### config.mk
export PLATFORM = asap7
export DESIGN_NAME = vga_timing_gen
export DESIGN_NICKNAME = d
export VERILOG_FILES = /design/src/rtl/vga_timing_gen_pkg.sv /design/src/rtl/vga_timing_gen_pix_ce_div.sv /design/src/rtl/vga_timing_gen.sv
export SDC_FILE = /design/constraint.sdc
export NUM_CORES = 1
export LEC_CHECK = 0
export BUFFER_PORTS_ARGS = -buffer_cell BUFx2_ASAP7_75t_R
export CAP_MARGIN = 25
export CORE_ASPECT_RATIO = 1.4
export CORE_MARGIN = 1
export CORE_UTILIZATION = 25
export CORNER = WC
export DETAILED_ROUTE_END_ITERATION = 10
export HOLD_SLACK_MARGIN = 3.0
export SETUP_SLACK_MARGIN = 15.0
export SLEW_MARGIN = 25
export SYNTH_ARGS = -nofsm -noshare
export SYNTH_HDL_FRONTEND = slang
export SYNTH_SLANG_ARGS = --single-unit
### constraint.sdc
# times in ps, capacitances in fF
create_clock -name clk -period 470 [get_ports clk]
set_clock_uncertainty 10 [all_clocks]
set_input_delay 23.5 -clock clk [delete_from_list [all_inputs] [get_ports clk]]
set_output_delay 23.5 -clock clk [all_outputs]
set_load 3 [all_outputs]
### src/rtl/vga_timing_gen_pkg.sv
// rtl/vga_timing_gen_pkg.sv - 640x480@60 default timing, counter width and sync polarity encoding
package vga_timing_gen_pkg;

  localparam int CNT_W   = 11;
  localparam int CNT_MAX = (1 << CNT_W) - 1;

  localparam int DEF_CLK_DIV  = 4;
  localparam int DEF_H_ACTIVE = 640;
  localparam int DEF_H_FP     = 16;
  localparam int DEF_H_SYNC   = 96;
  localparam int DEF_H_BP     = 48;
  localparam int DEF_V_ACTIVE = 480;
  localparam int DEF_V_FP     = 10;
  localparam int DEF_V_SYNC   = 2;
  localparam int DEF_V_BP     = 33;
  localparam int DEF_COLOR_W  = 4;
  localparam int DEF_PIX_LAT  = 1;

  localparam int SYNC_ACTIVE_LOW  = 0;
  localparam int SYNC_ACTIVE_HIGH = 1;
  localparam int DEF_SYNC_POL     = SYNC_ACTIVE_LOW;

  typedef struct packed {
    logic h_act;
    logic v_act;
    logic valid;
  } raster_flags_t;

  function automatic logic in_range(input logic [CNT_W-1:0] v,
                                    input logic [CNT_W-1:0] lo,
                                    input logic [CNT_W-1:0] hi);
    return (v >= lo) && (v <= hi);
  endfunction

endpackage

### src/rtl/vga_timing_gen_pix_ce_div.sv
// rtl/vga_timing_gen_pix_ce_div.sv - pixel clock-enable divider, one clk wide every CLK_DIV clks
module vga_pix_ce_div #(
  parameter int CLK_DIV = 4
) (
  input  logic clk,
  input  logic rst,
  output logic pix_ce
);

  localparam int DIV_W = (CLK_DIV > 1) ? $clog2(CLK_DIV) : 1;
  localparam logic [DIV_W-1:0] DIV_LAST = DIV_W'(CLK_DIV - 1);

  logic [DIV_W-1:0] div;

  // With CLK_DIV=1 DIV_LAST is 0, so div never leaves 0 and pix_ce stays high.
  always_ff @(posedge clk) begin
    if (rst) begin
      div <= '0;
    end else if (div == DIV_LAST) begin
      div <= '0;
    end else begin
      div <= div + 1'b1;
    end
  end

  assign pix_ce = (div == '0);

endmodule

### src/rtl/vga_timing_gen.sv
// rtl/vga_timing_gen.sv - parametrised VGA raster generator with look-ahead pixel requests
module vga_timing_gen
  import vga_timing_gen_pkg::*;
#(
  parameter int CLK_DIV  = DEF_CLK_DIV,
  parameter int H_ACTIVE = DEF_H_ACTIVE,
  parameter int H_FP     = DEF_H_FP,
  parameter int H_SYNC   = DEF_H_SYNC,
  parameter int H_BP     = DEF_H_BP,
  parameter int V_ACTIVE = DEF_V_ACTIVE,
  parameter int V_FP     = DEF_V_FP,
  parameter int V_SYNC   = DEF_V_SYNC,
  parameter int V_BP     = DEF_V_BP,
  parameter int SYNC_POL = DEF_SYNC_POL,
  parameter int COLOR_W  = DEF_COLOR_W,
  parameter int PIX_LAT  = DEF_PIX_LAT
) (
  input  logic               clk,
  input  logic               rst,
  input  logic [COLOR_W-1:0] rin,
  input  logic [COLOR_W-1:0] gin,
  input  logic [COLOR_W-1:0] bin,
  output logic               pix_ce,
  output logic [CNT_W-1:0]   req_x,
  output logic [CNT_W-1:0]   req_y,
  output logic               req_valid,
  output logic               line_start,
  output logic               frame_start,
  output logic               hsync,
  output logic               vsync,
  output logic               de,
  output logic [COLOR_W-1:0] r,
  output logic [COLOR_W-1:0] g,
  output logic [COLOR_W-1:0] b
);

  localparam int H_TOTAL = H_ACTIVE + H_FP + H_SYNC + H_BP;
  localparam int V_TOTAL = V_ACTIVE + V_FP + V_SYNC + V_BP;

  generate
    if (CLK_DIV < 1) begin : g_bad_clk_div
      $error("vga_timing_gen: CLK_DIV must be at least 1");
    end
    if (PIX_LAT < 0 || PIX_LAT > 7) begin : g_bad_pix_lat
      $error("vga_timing_gen: PIX_LAT must be in 0..7");
    end
    if (H_TOTAL > CNT_MAX || V_TOTAL > CNT_MAX) begin : g_bad_total
      $error("vga_timing_gen: raster totals must not exceed 2047");
    end
  endgenerate

  localparam logic [CNT_W-1:0] X_LAST   = CNT_W'(H_TOTAL - 1);
  localparam logic [CNT_W-1:0] Y_LAST   = CNT_W'(V_TOTAL - 1);
  localparam logic [CNT_W-1:0] HS_FIRST = CNT_W'(H_ACTIVE + H_FP);
  localparam logic [CNT_W-1:0] HS_LAST  = CNT_W'(H_ACTIVE + H_FP + H_SYNC - 1);
  localparam logic [CNT_W-1:0] VS_FIRST = CNT_W'(V_ACTIVE + V_FP);
  localparam logic [CNT_W-1:0] VS_LAST  = CNT_W'(V_ACTIVE + V_FP + V_SYNC - 1);
  localparam logic             IDLE_LVL = (SYNC_POL == SYNC_ACTIVE_HIGH) ? 1'b0 : 1'b1;

  raster_flags_t cur;
  raster_flags_t dly;

  vga_pix_ce_div #(
    .CLK_DIV (CLK_DIV)
  ) u_pix_ce_div (
    .clk    (clk),
    .rst    (rst),
    .pix_ce (pix_ce)
  );

  always_ff @(posedge clk) begin
    if (rst) begin
      req_x <= '0;
      req_y <= '0;
    end else if (pix_ce) begin
      if (req_x == X_LAST) begin
        req_x <= '0;
        req_y <= (req_y == Y_LAST) ? '0 : req_y + 1'b1;
      end else begin
        req_x <= req_x + 1'b1;
      end
    end
  end

  assign req_valid   = (req_x < CNT_W'(H_ACTIVE)) && (req_y < CNT_W'(V_ACTIVE));
  assign line_start  = pix_ce && (req_x == '0);
  assign frame_start = line_start && (req_y == '0);

  always_comb begin
    cur       = '0;
    cur.h_act = in_range(req_x, HS_FIRST, HS_LAST);
    cur.v_act = in_range(req_y, VS_FIRST, VS_LAST);
    cur.valid = req_valid;
  end

  // Delay the request-side flags so they meet the pixel source's colour at the output register.
  generate
    if (PIX_LAT == 0) begin : g_no_delay
      assign dly = cur;
    end else begin : g_delay
      raster_flags_t stage [PIX_LAT];
      always_ff @(posedge clk) begin
        if (rst) begin
          for (int i = 0; i < PIX_LAT; i++) stage[i] <= '0;
        end else if (pix_ce) begin
          stage[0] <= cur;
          for (int i = 1; i < PIX_LAT; i++) stage[i] <= stage[i-1];
        end
      end
      assign dly = stage[PIX_LAT-1];
    end
  endgenerate

  always_ff @(posedge clk) begin
    if (rst) begin
      de    <= 1'b0;
      hsync <= IDLE_LVL;
      vsync <= IDLE_LVL;
      r     <= '0;
      g     <= '0;
      b     <= '0;
    end else if (pix_ce) begin
      de    <= dly.valid;
      hsync <= dly.h_act ^ IDLE_LVL;
      vsync <= dly.v_act ^ IDLE_LVL;
      r     <= dly.valid ? rin : '0;
      g     <= dly.valid ? gin : '0;
      b     <= dly.valid ? bin : '0;
    end
  end

endmodule

Word-level counts from Yosys, hierarchy flattened
Memory sizes are Yosys's and may differ from the RTL's. Cells that the tools add are included. Widths: inputs -> output; s select.

Memories kept: 1. Memory bits (writable): 3. Flip-flop bits (word level): 39. Word-level logic and storage cells: 47. Input port bits: 14.

Memories: g_delay.stage (words 1, width 3, read ports 1, clocked after Yosys merged registers in 0, wr ports 1, RTL line vga_timing_gen.sv:101) `raster_flags_t stage [PIX_LAT];`.

Add/subtract/negate cells: 3. Magnitude comparators: 6. Bitwise operators: 2. Multiplexer cells: 12. Equal/unequal tests: 3. Reductions and logical operators: 11.

Operators with widths (count): $add 11x1->11 const B (2); $eq 11x10->1 const B (2); $logic_not 11->1 (2); $mux 11 (2); $mux 4 (3); $ge 11x10->1 const B (1); $ge 11x9->1 const B (1); $le 11x10->1 const B (1); $le 11x9->1 const B (1); $lt 11x10->1 const B (1); $lt 11x9->1 const B (1); $mux 1 (6); $logic_and 1x1->1 (5); $mux 3 (1); $reduce_or 3->1 (1); $add 2x1->2 const B (1); $eq 2x2->1 const B (1); $logic_not 2->1 (1); $not 1->1 (2); $reduce_and 2->1 (1); $reduce_or 2->1 (1).

Logic depth before layout (Yosys ltp)
Gate-level depths: netlist of the first run.

Depth in word-level cells: 6. Mapped depth: 7. Gate-level depth less buffers: 5.

By module
A second synthesis of the first run with hierarchy kept.

Cells, all modules: 230. Area total of the unflattened synthesis: 28.898 um^2.

By module, submodules not included: vga_timing_gen (cells an instance 223, area each 27.775 um^2, times used 1, sequential area each 11.664 um^2); vga_pix_ce_div (cells an instance 7, area each 1.123 um^2, times used 1, sequential area each 0.583 um^2).

Worst setup path after synthesis of the first run
No wires, ideal clock.

Path kind: flip-flop to flip-flop. Start: reg req_x[2]. End: reg req_x[10]. Slack: 39.4 ps. Data arrival time: 392.5 ps. Stages on the path, launching flop included: 6. Library setup time: 28.1 ps. Data required time: 431.9 ps. Clock period less this slack: 430.6 ps. Cell sequence: DFFHQNx1 > OR4x1 > OR5x1 > OR4x1 > XNOR2x1 > AND2x2.

Longest elaborated chain between the ends: 2.

Ends and longest elaborated chain: start: declaration (RTL line vga_timing_gen.sv:24) `output logic [CNT_W-1:0] req_x,`; start signal: assignment (RTL line vga_timing_gen.sv:80) `req_x <= req_x + 1'b1;`; $add 11x1->11 / $eq 11x10->1 (equally long branches) (RTL line vga_timing_gen.sv:80, vga_timing_gen.sv:76); $mux 11 * (RTL line vga_timing_gen.sv:76) `if (req_x == X_LAST) begin`.

Every way passes the cells marked *; elsewhere a longest branch is shown, timed or not. A chain may end at the register's enable or synchronous reset.

Worst setup path after layout of the first run
Same ends and word-level chain as after synthesis.

==> flow_summary.toml, run 1 <==
[yosys]
ys_ff_latch = 42
syn_inst = 232
yosys-top-cells-area = "DFFHQNx1, INVx1, BUFx2, AND3x1, AO32x1"
ys.flop_type = "DFFHQNx1"
synthAdderAreaFrac_pct = 0
synth.net_count = 246
synth_comb_area_leader = "simple AND/OR/NAND/NOR gates"
synth_most_common_cell = "INVx1"
synth_xor_area_share_pct = 4.54
yosysUniqueCellTypes = 25
synth.cell_area_sq_um = 28.6
synth_seq_area_share_pct = 42.9
synth_compound_area_share_pct = 14.2
synth-simple-area-share_pct = 25.1
syn_avg_cell_area_sq_um = 0.123
synth.top_cell.area_share_pct = 42.9
yosys-top-cells-count = "INVx1, DFFHQNx1, BUFx2"
async_flop_share_pct = 0
synth_top_area_cell = "DFFHQNx1"
ys.warnings.count = 1

[setup_path]
required_ps = 525
end_kind = "register"
arrival_ps = 499
cpPeakStageDelay_ps = 92
r2r_end = "req_x[10]"
r2r_cells = 6
crit_buf_inv = 1
worstSetupPathType = "register to register"
crit_family = "simple AND/OR/NAND/NOR gates"
path_common_cell = "OR4x1"
timing.rr.start = "req_x[2]"
cp_slowest_cell = "OR5x1"
r2r_slack_ps = 25
worstSetupStartpointType = "register"
cp_cell_sequence = "BUFx2 -> OR4x1 -> OR5x1 -> OR4x1 -> XNOR2x1 -> AND2x2"
worstPathMaxFanout = 5

[place]
gp_congestion = 0.499
io_buffers = 54
place_inst = 363
hpwlAfterDp_um = 457

[routing]
drc_errors = 0
avgViaCountPerCell = 5.62
drtIter0Drc = 31
firstDrtPassIters = 4
ant_nets = 0
routed_wl_um = 629
avgRoutedWirePerCell_um = 1.53
via_count = 2303

[sta]
drv_slew = 0
finalHoldViolCount = 0
setup_violations = 0
max_freq_mhz = 2250
fin_crit_ps = 445
max-slew-margin-rel_pct = 62.1
period_share_pct = 94.6
worst_pin_slew_ps = 121
tns_ps = 0
rsz0062_at_grt = "yes"

[clock_tree]
cts_made_buffers = 5
clk-insertion-delay-late_ps = 83
clk_pin_slew_worst_paths_ps = 40
cts.sinks = 42
cts-root-buf = "BUFx4"
htree_levels = 2
cts_tree = "done"
clock_path_buffers = 2

[floorplanning]
core_sq_um = 111
rows = 46
dieHeight_um = 14.6
initial_core_util_pct = 25.7
die_area_sq_um = 162
io-pin-count = 55
die_w_um = 11.0

[finish]
area_growth_pct = 34.0
antennaDiodeCount = 0
final_nets = 331
fin_cells = 410
drive_gt1_share_pct = 46.9

[worst_hold_path]
whs_path_depth = 4
min_to = "req_y[6]"
min_path_type = "input port to register"
hp-start = "rst"

[power]
power_leakage_nw = 525
irDropWorstVdd_v = 0.00148
p_per_area_nw_per_um2 = 4880

[status]
outcome = "complete, no violations"

[global_route]
first_global_vias = 2171
grt_pass1_wl_um = 1020
grtUsagem4_pct = 2.01
grt.m2_usage_pct = 9.82
grt_start_max_net_pins = 26
grt_util_all_layers_pct = 4.89
busiest_layer = "M3"
use_m3_pct = 10.2
grt-ovfl-total = 0

[flow_run]
maxCapViolations = 0
-- worst reg2reg max path, stage by stage (launching register included) --
cell and delay (ps):
DFFHQNx1 85, BUFx2 36, OR4x1 75, OR5x1 92, OR4x1 76, XNOR2x1 22, AND2x2 32
-- layout make-up --
type	count	area, sq um
fillers	544	73.0
multi-input cells	120	12.5
flip-flops and latches	42	12.2
repair buffers	104	7.63
well taps	92	2.68
inverters	44	1.94
clock buffers	8	1.27
-- logic make-up after synthesis --
kind of cell / count (synthesis)
flops: 42
simple gates: 75
buf+inv: 70
compound gates: 37
xor+xnor: 8
-- cells in the final DEF (no fill, tap or decap), drive strengths merged, types with 4 or more instances in the layout --
| cell type | synthesis | routed |
|---|---|---|
| OA21 | 4 | 4 |
| AND4 | 6 | 6 |
| OR3 | 6 | 6 |
| OA211 | 6 | 6 |
| AO21 | 9 | 9 |
| INV | 44 | 44 |
| XNOR2 | 7 | 7 |
| AND3 | 17 | 17 |
| AND5 | 6 | 6 |
| BUF | 26 | 112 |
| AND2 | 14 | 14 |
| NAND2 | 13 | 13 |
| DFFHQN | 42 | 42 |
| AO32 | 12 | 12 |
-- sequential cells by signal, summed over array words and instances (netlist names) --
register	count
req_x	11
req_y	11
b	4
g	4
r	4
g_delay.stage	3
u_pix_ce_div.div	2
de	1
hsync	1
vsync	1
-- layer usage --
metal  vias to the layer above  wire (um)
M1                         932          -
M2                        1235        234
M3                         106        321
M4                          30         47
M5                           0         25
M6                           0          0
M7                           -          0
-- worst max-delay path by stage --
stage | startpoint | end | slack (ps) | depth (start not counted)
floorplan | req_x[2] | req_x[10] | 39 | 5
global placement | req_x[1] | req_x[10] | 39 | 5
detailed placement | req_x[1] | req_x[10] | 34 | 5
CTS | req_x[2] | req_x[10] | 15 | 6
global route | req_x[9] | frame_start | 15 | 5
finish | req_x[2] | req_x[10] | 25 | 6
-- through the flow --
step / cell area, sq um / util [%] / setup slack (ps) / hold WS, ps / total power, mW
finish: 38.3 / 34.4 / 25.4 / 9.78 / 0.187
global route: 38.3 / 34.4 / 15.0 / 5.43 / 0.193
CTS: 37.9 / 34.0 / 14.6 / 7.35 / 0.188
detailed placement: 34.1 / 30.6 / 34.0 / 50.6 / 0.117
global placement: 34.1 / 30.6 / 39.1 / 50.2 / 0.117
floorplan: 28.6 / - / 39.4 / 6.50 / 0.111
-- power breakdown --
part           internal, mW  switching (mW)
clock network        0.0417          0.0277
logic                0.0141          0.0137
registers            0.0876         0.00166
total                 0.143          0.0430
-- timing repair --
action	4_1_cts	5_1_grt
pin swaps	0	1
hold buffers	26	0
hold endpoints to repair	17	0
endpoints found under the setup margin	1	3
gates resized for setup	4	1
setup buffers	8	5
Power figures use the tool's default switching activity.
==> inputs of run 2 (changes only) <==
PLACE_DENSITY = 0.45   (was unset)
==> flow_summary.toml, run 2 (synthesis gave the netlist of run 1 again) <==
[routing]
ant_nets = 0
avgViaCountPerCell = 5.38
routed_wl_um = 647
drc_errors = 0
via_count = 2221
drtIter0Drc = 40
avgRoutedWirePerCell_um = 1.57
firstDrtPassIters = 3

[sta]
finalHoldViolCount = 0
max-slew-margin-rel_pct = 57.2
max_freq_mhz = 2210
fin_crit_ps = 452
setup_violations = 0
drv_slew = 0
period_share_pct = 96.1
tns_ps = 0
rsz0062_at_grt = "yes"
worst_pin_slew_ps = 137

[floorplanning]
die_w_um = 11.0
rows = 46
core_sq_um = 111
dieHeight_um = 14.6
initial_core_util_pct = 25.7
io-pin-count = 55
die_area_sq_um = 162

[clock_tree]
clk_pin_slew_worst_paths_ps = 43
htree_levels = 2
cts-root-buf = "BUFx4"
cts.sinks = 42
clock_path_buffers = 2
cts_made_buffers = 5
clk-insertion-delay-late_ps = 84
cts_tree = "done"

[finish]
fin_area_sq_um = 38.5
utilization_pct = 34.5
reg_top3 = "req_x (11), req_y (11)"
area_growth_pct = 34.6
fill_cells = 597
antennaDiodeCount = 0
final_common_cell = "BUFx2"
final_nets = 334
ff_latch_area_sq_um = 12.2
drive_gt1_share_pct = 47.0
multi_input_area_sq_um = 12.5
mostFrequentLayoutCells = "BUFx2, INVx1, DFFHQNx1, AND3x1, AND2x2"

[power]
p_int_uw = 136
p_comb_share_pct = 16.0
netSwitchingFraction_pct = 25.4
p_per_area_nw_per_um2 = 4770
p_sw_uw = 46.5
power_leakage_nw = 528
seq_power_share_pct = 48.5
irDropWorstVdd_v = 0.00145
total_power_uw = 184
clock_power_share_pct = 35.5

[place]
io_buffers = 54
placed_area_sq_um = 34.2
hpwlAfterDp_um = 476
gp_congestion = 0.516

[worst_hold_path]
whs_path_depth = 4
min_path_type = "input port to register"
min_to = "g[3]"
hp-start = "gin[3]"

[setup_path]
end_kind = "register"
timing.rr.start = "req_x[0]"
arrival_ps = 507
worstSetupStartpointType = "register"
required_ps = 525
worstSetupStartpoint = "req_x[0]"
r2r_cells = 6
r2r_slack_ps = 18
worstPathMaxFanout = 8
r2r_end = "req_y[7]"
worstSetupPathType = "register to register"

[status]
outcome = "complete, no violations"

[global_route]
first_global_vias = 2205
grt_pass1_wl_um = 1030
grt-ovfl-total = 0
grt_start_max_net_pins = 26
grt_util_all_layers_pct = 4.97

[flow_run]
maxCapViolations = 0
[run 2: cell types whose count changed in the layout (fill, tap and decap cells not counted), sizes merged]
cell  delta
INV      +2
BUF      +1
[run 2: worst max-delay path, stage by stage (launching register included)]
cell      delay, ps
DFFHQNx1         88
BUFx2            37
OR4x1            69
NOR3x1           58
AND5x1           93
XNOR2x2          49
AND2x2           28
[run 2: how the worst max path moves through the flow]
stage	cells after the start	endpoint	slack, ps
6_report	6	req_y[7]	18
5_1_grt	6	req_y[8]	3
4_1_cts	5	frame_start	16
3_5_place_dp	5	req_x[10]	46
3_3_place_gp	5	req_y[7]	48
2_1_floorplan	5	req_x[10]	39
[run 2: final cells by class]
cell class                 instances  share of cell area [%]
multi-input combinational        120                    32.5
sequential                        42                    31.8
timing repair buffer             107                    20.6
tap                               92                    6.97
inverter                          44                    5.04
clock buffer                       6                    2.46
clock inverter                     2                   0.569
[run 2: layer usage]
metal,track usage [%],vias up,wire [um],share of wire [%]
M1,-,937,-,-
M2,9.85,1168,251,39
M3,10.8,90,325,50
M4,1.44,26,44,6.8
M5,1.95,0,26,4.0
M6,0,0,0,0
M7,0,-,0,0
[run 2: per-stage QoR]
stage / hold WS [ps] / std cells / setup WS [ps]
2_1_floorplan: 6.50 / 232 / 39.4
3_3_place_gp: 50.3 / 364 / 48.4
3_5_place_dp: 50.8 / 364 / 46.1
4_1_cts: 3.10 / 410 / 16.2
5_1_grt: 3.08 / 413 / 3.32
6_report: 6.28 / 413 / 18.2
[run 2: timing repair]
item | CTS | global route
hold buffers | 28 | 0
setup endpoints to repair | 1 | 4
hold endpoints to repair | 17 | 0
resized for setup | 4 | 1
pin swaps | 2 | 3
cloned | 0 | 0
setup buffers | 10 | 3
[run 2: power by group through the flow]
stage | Sequential, mW | Combinational (mW) | Clock (mW)
CTS | 0.0890 | 0.0290 | 0.0673
floorplan | 0.0931 | 0.0180 | 0
global placement | 0.0927 | 0.0246 | 0
detailed placement | 0.0927 | 0.0245 | 0
global route | 0.0892 | 0.0309 | 0.0691
finish | 0.0890 | 0.0294 | 0.0651
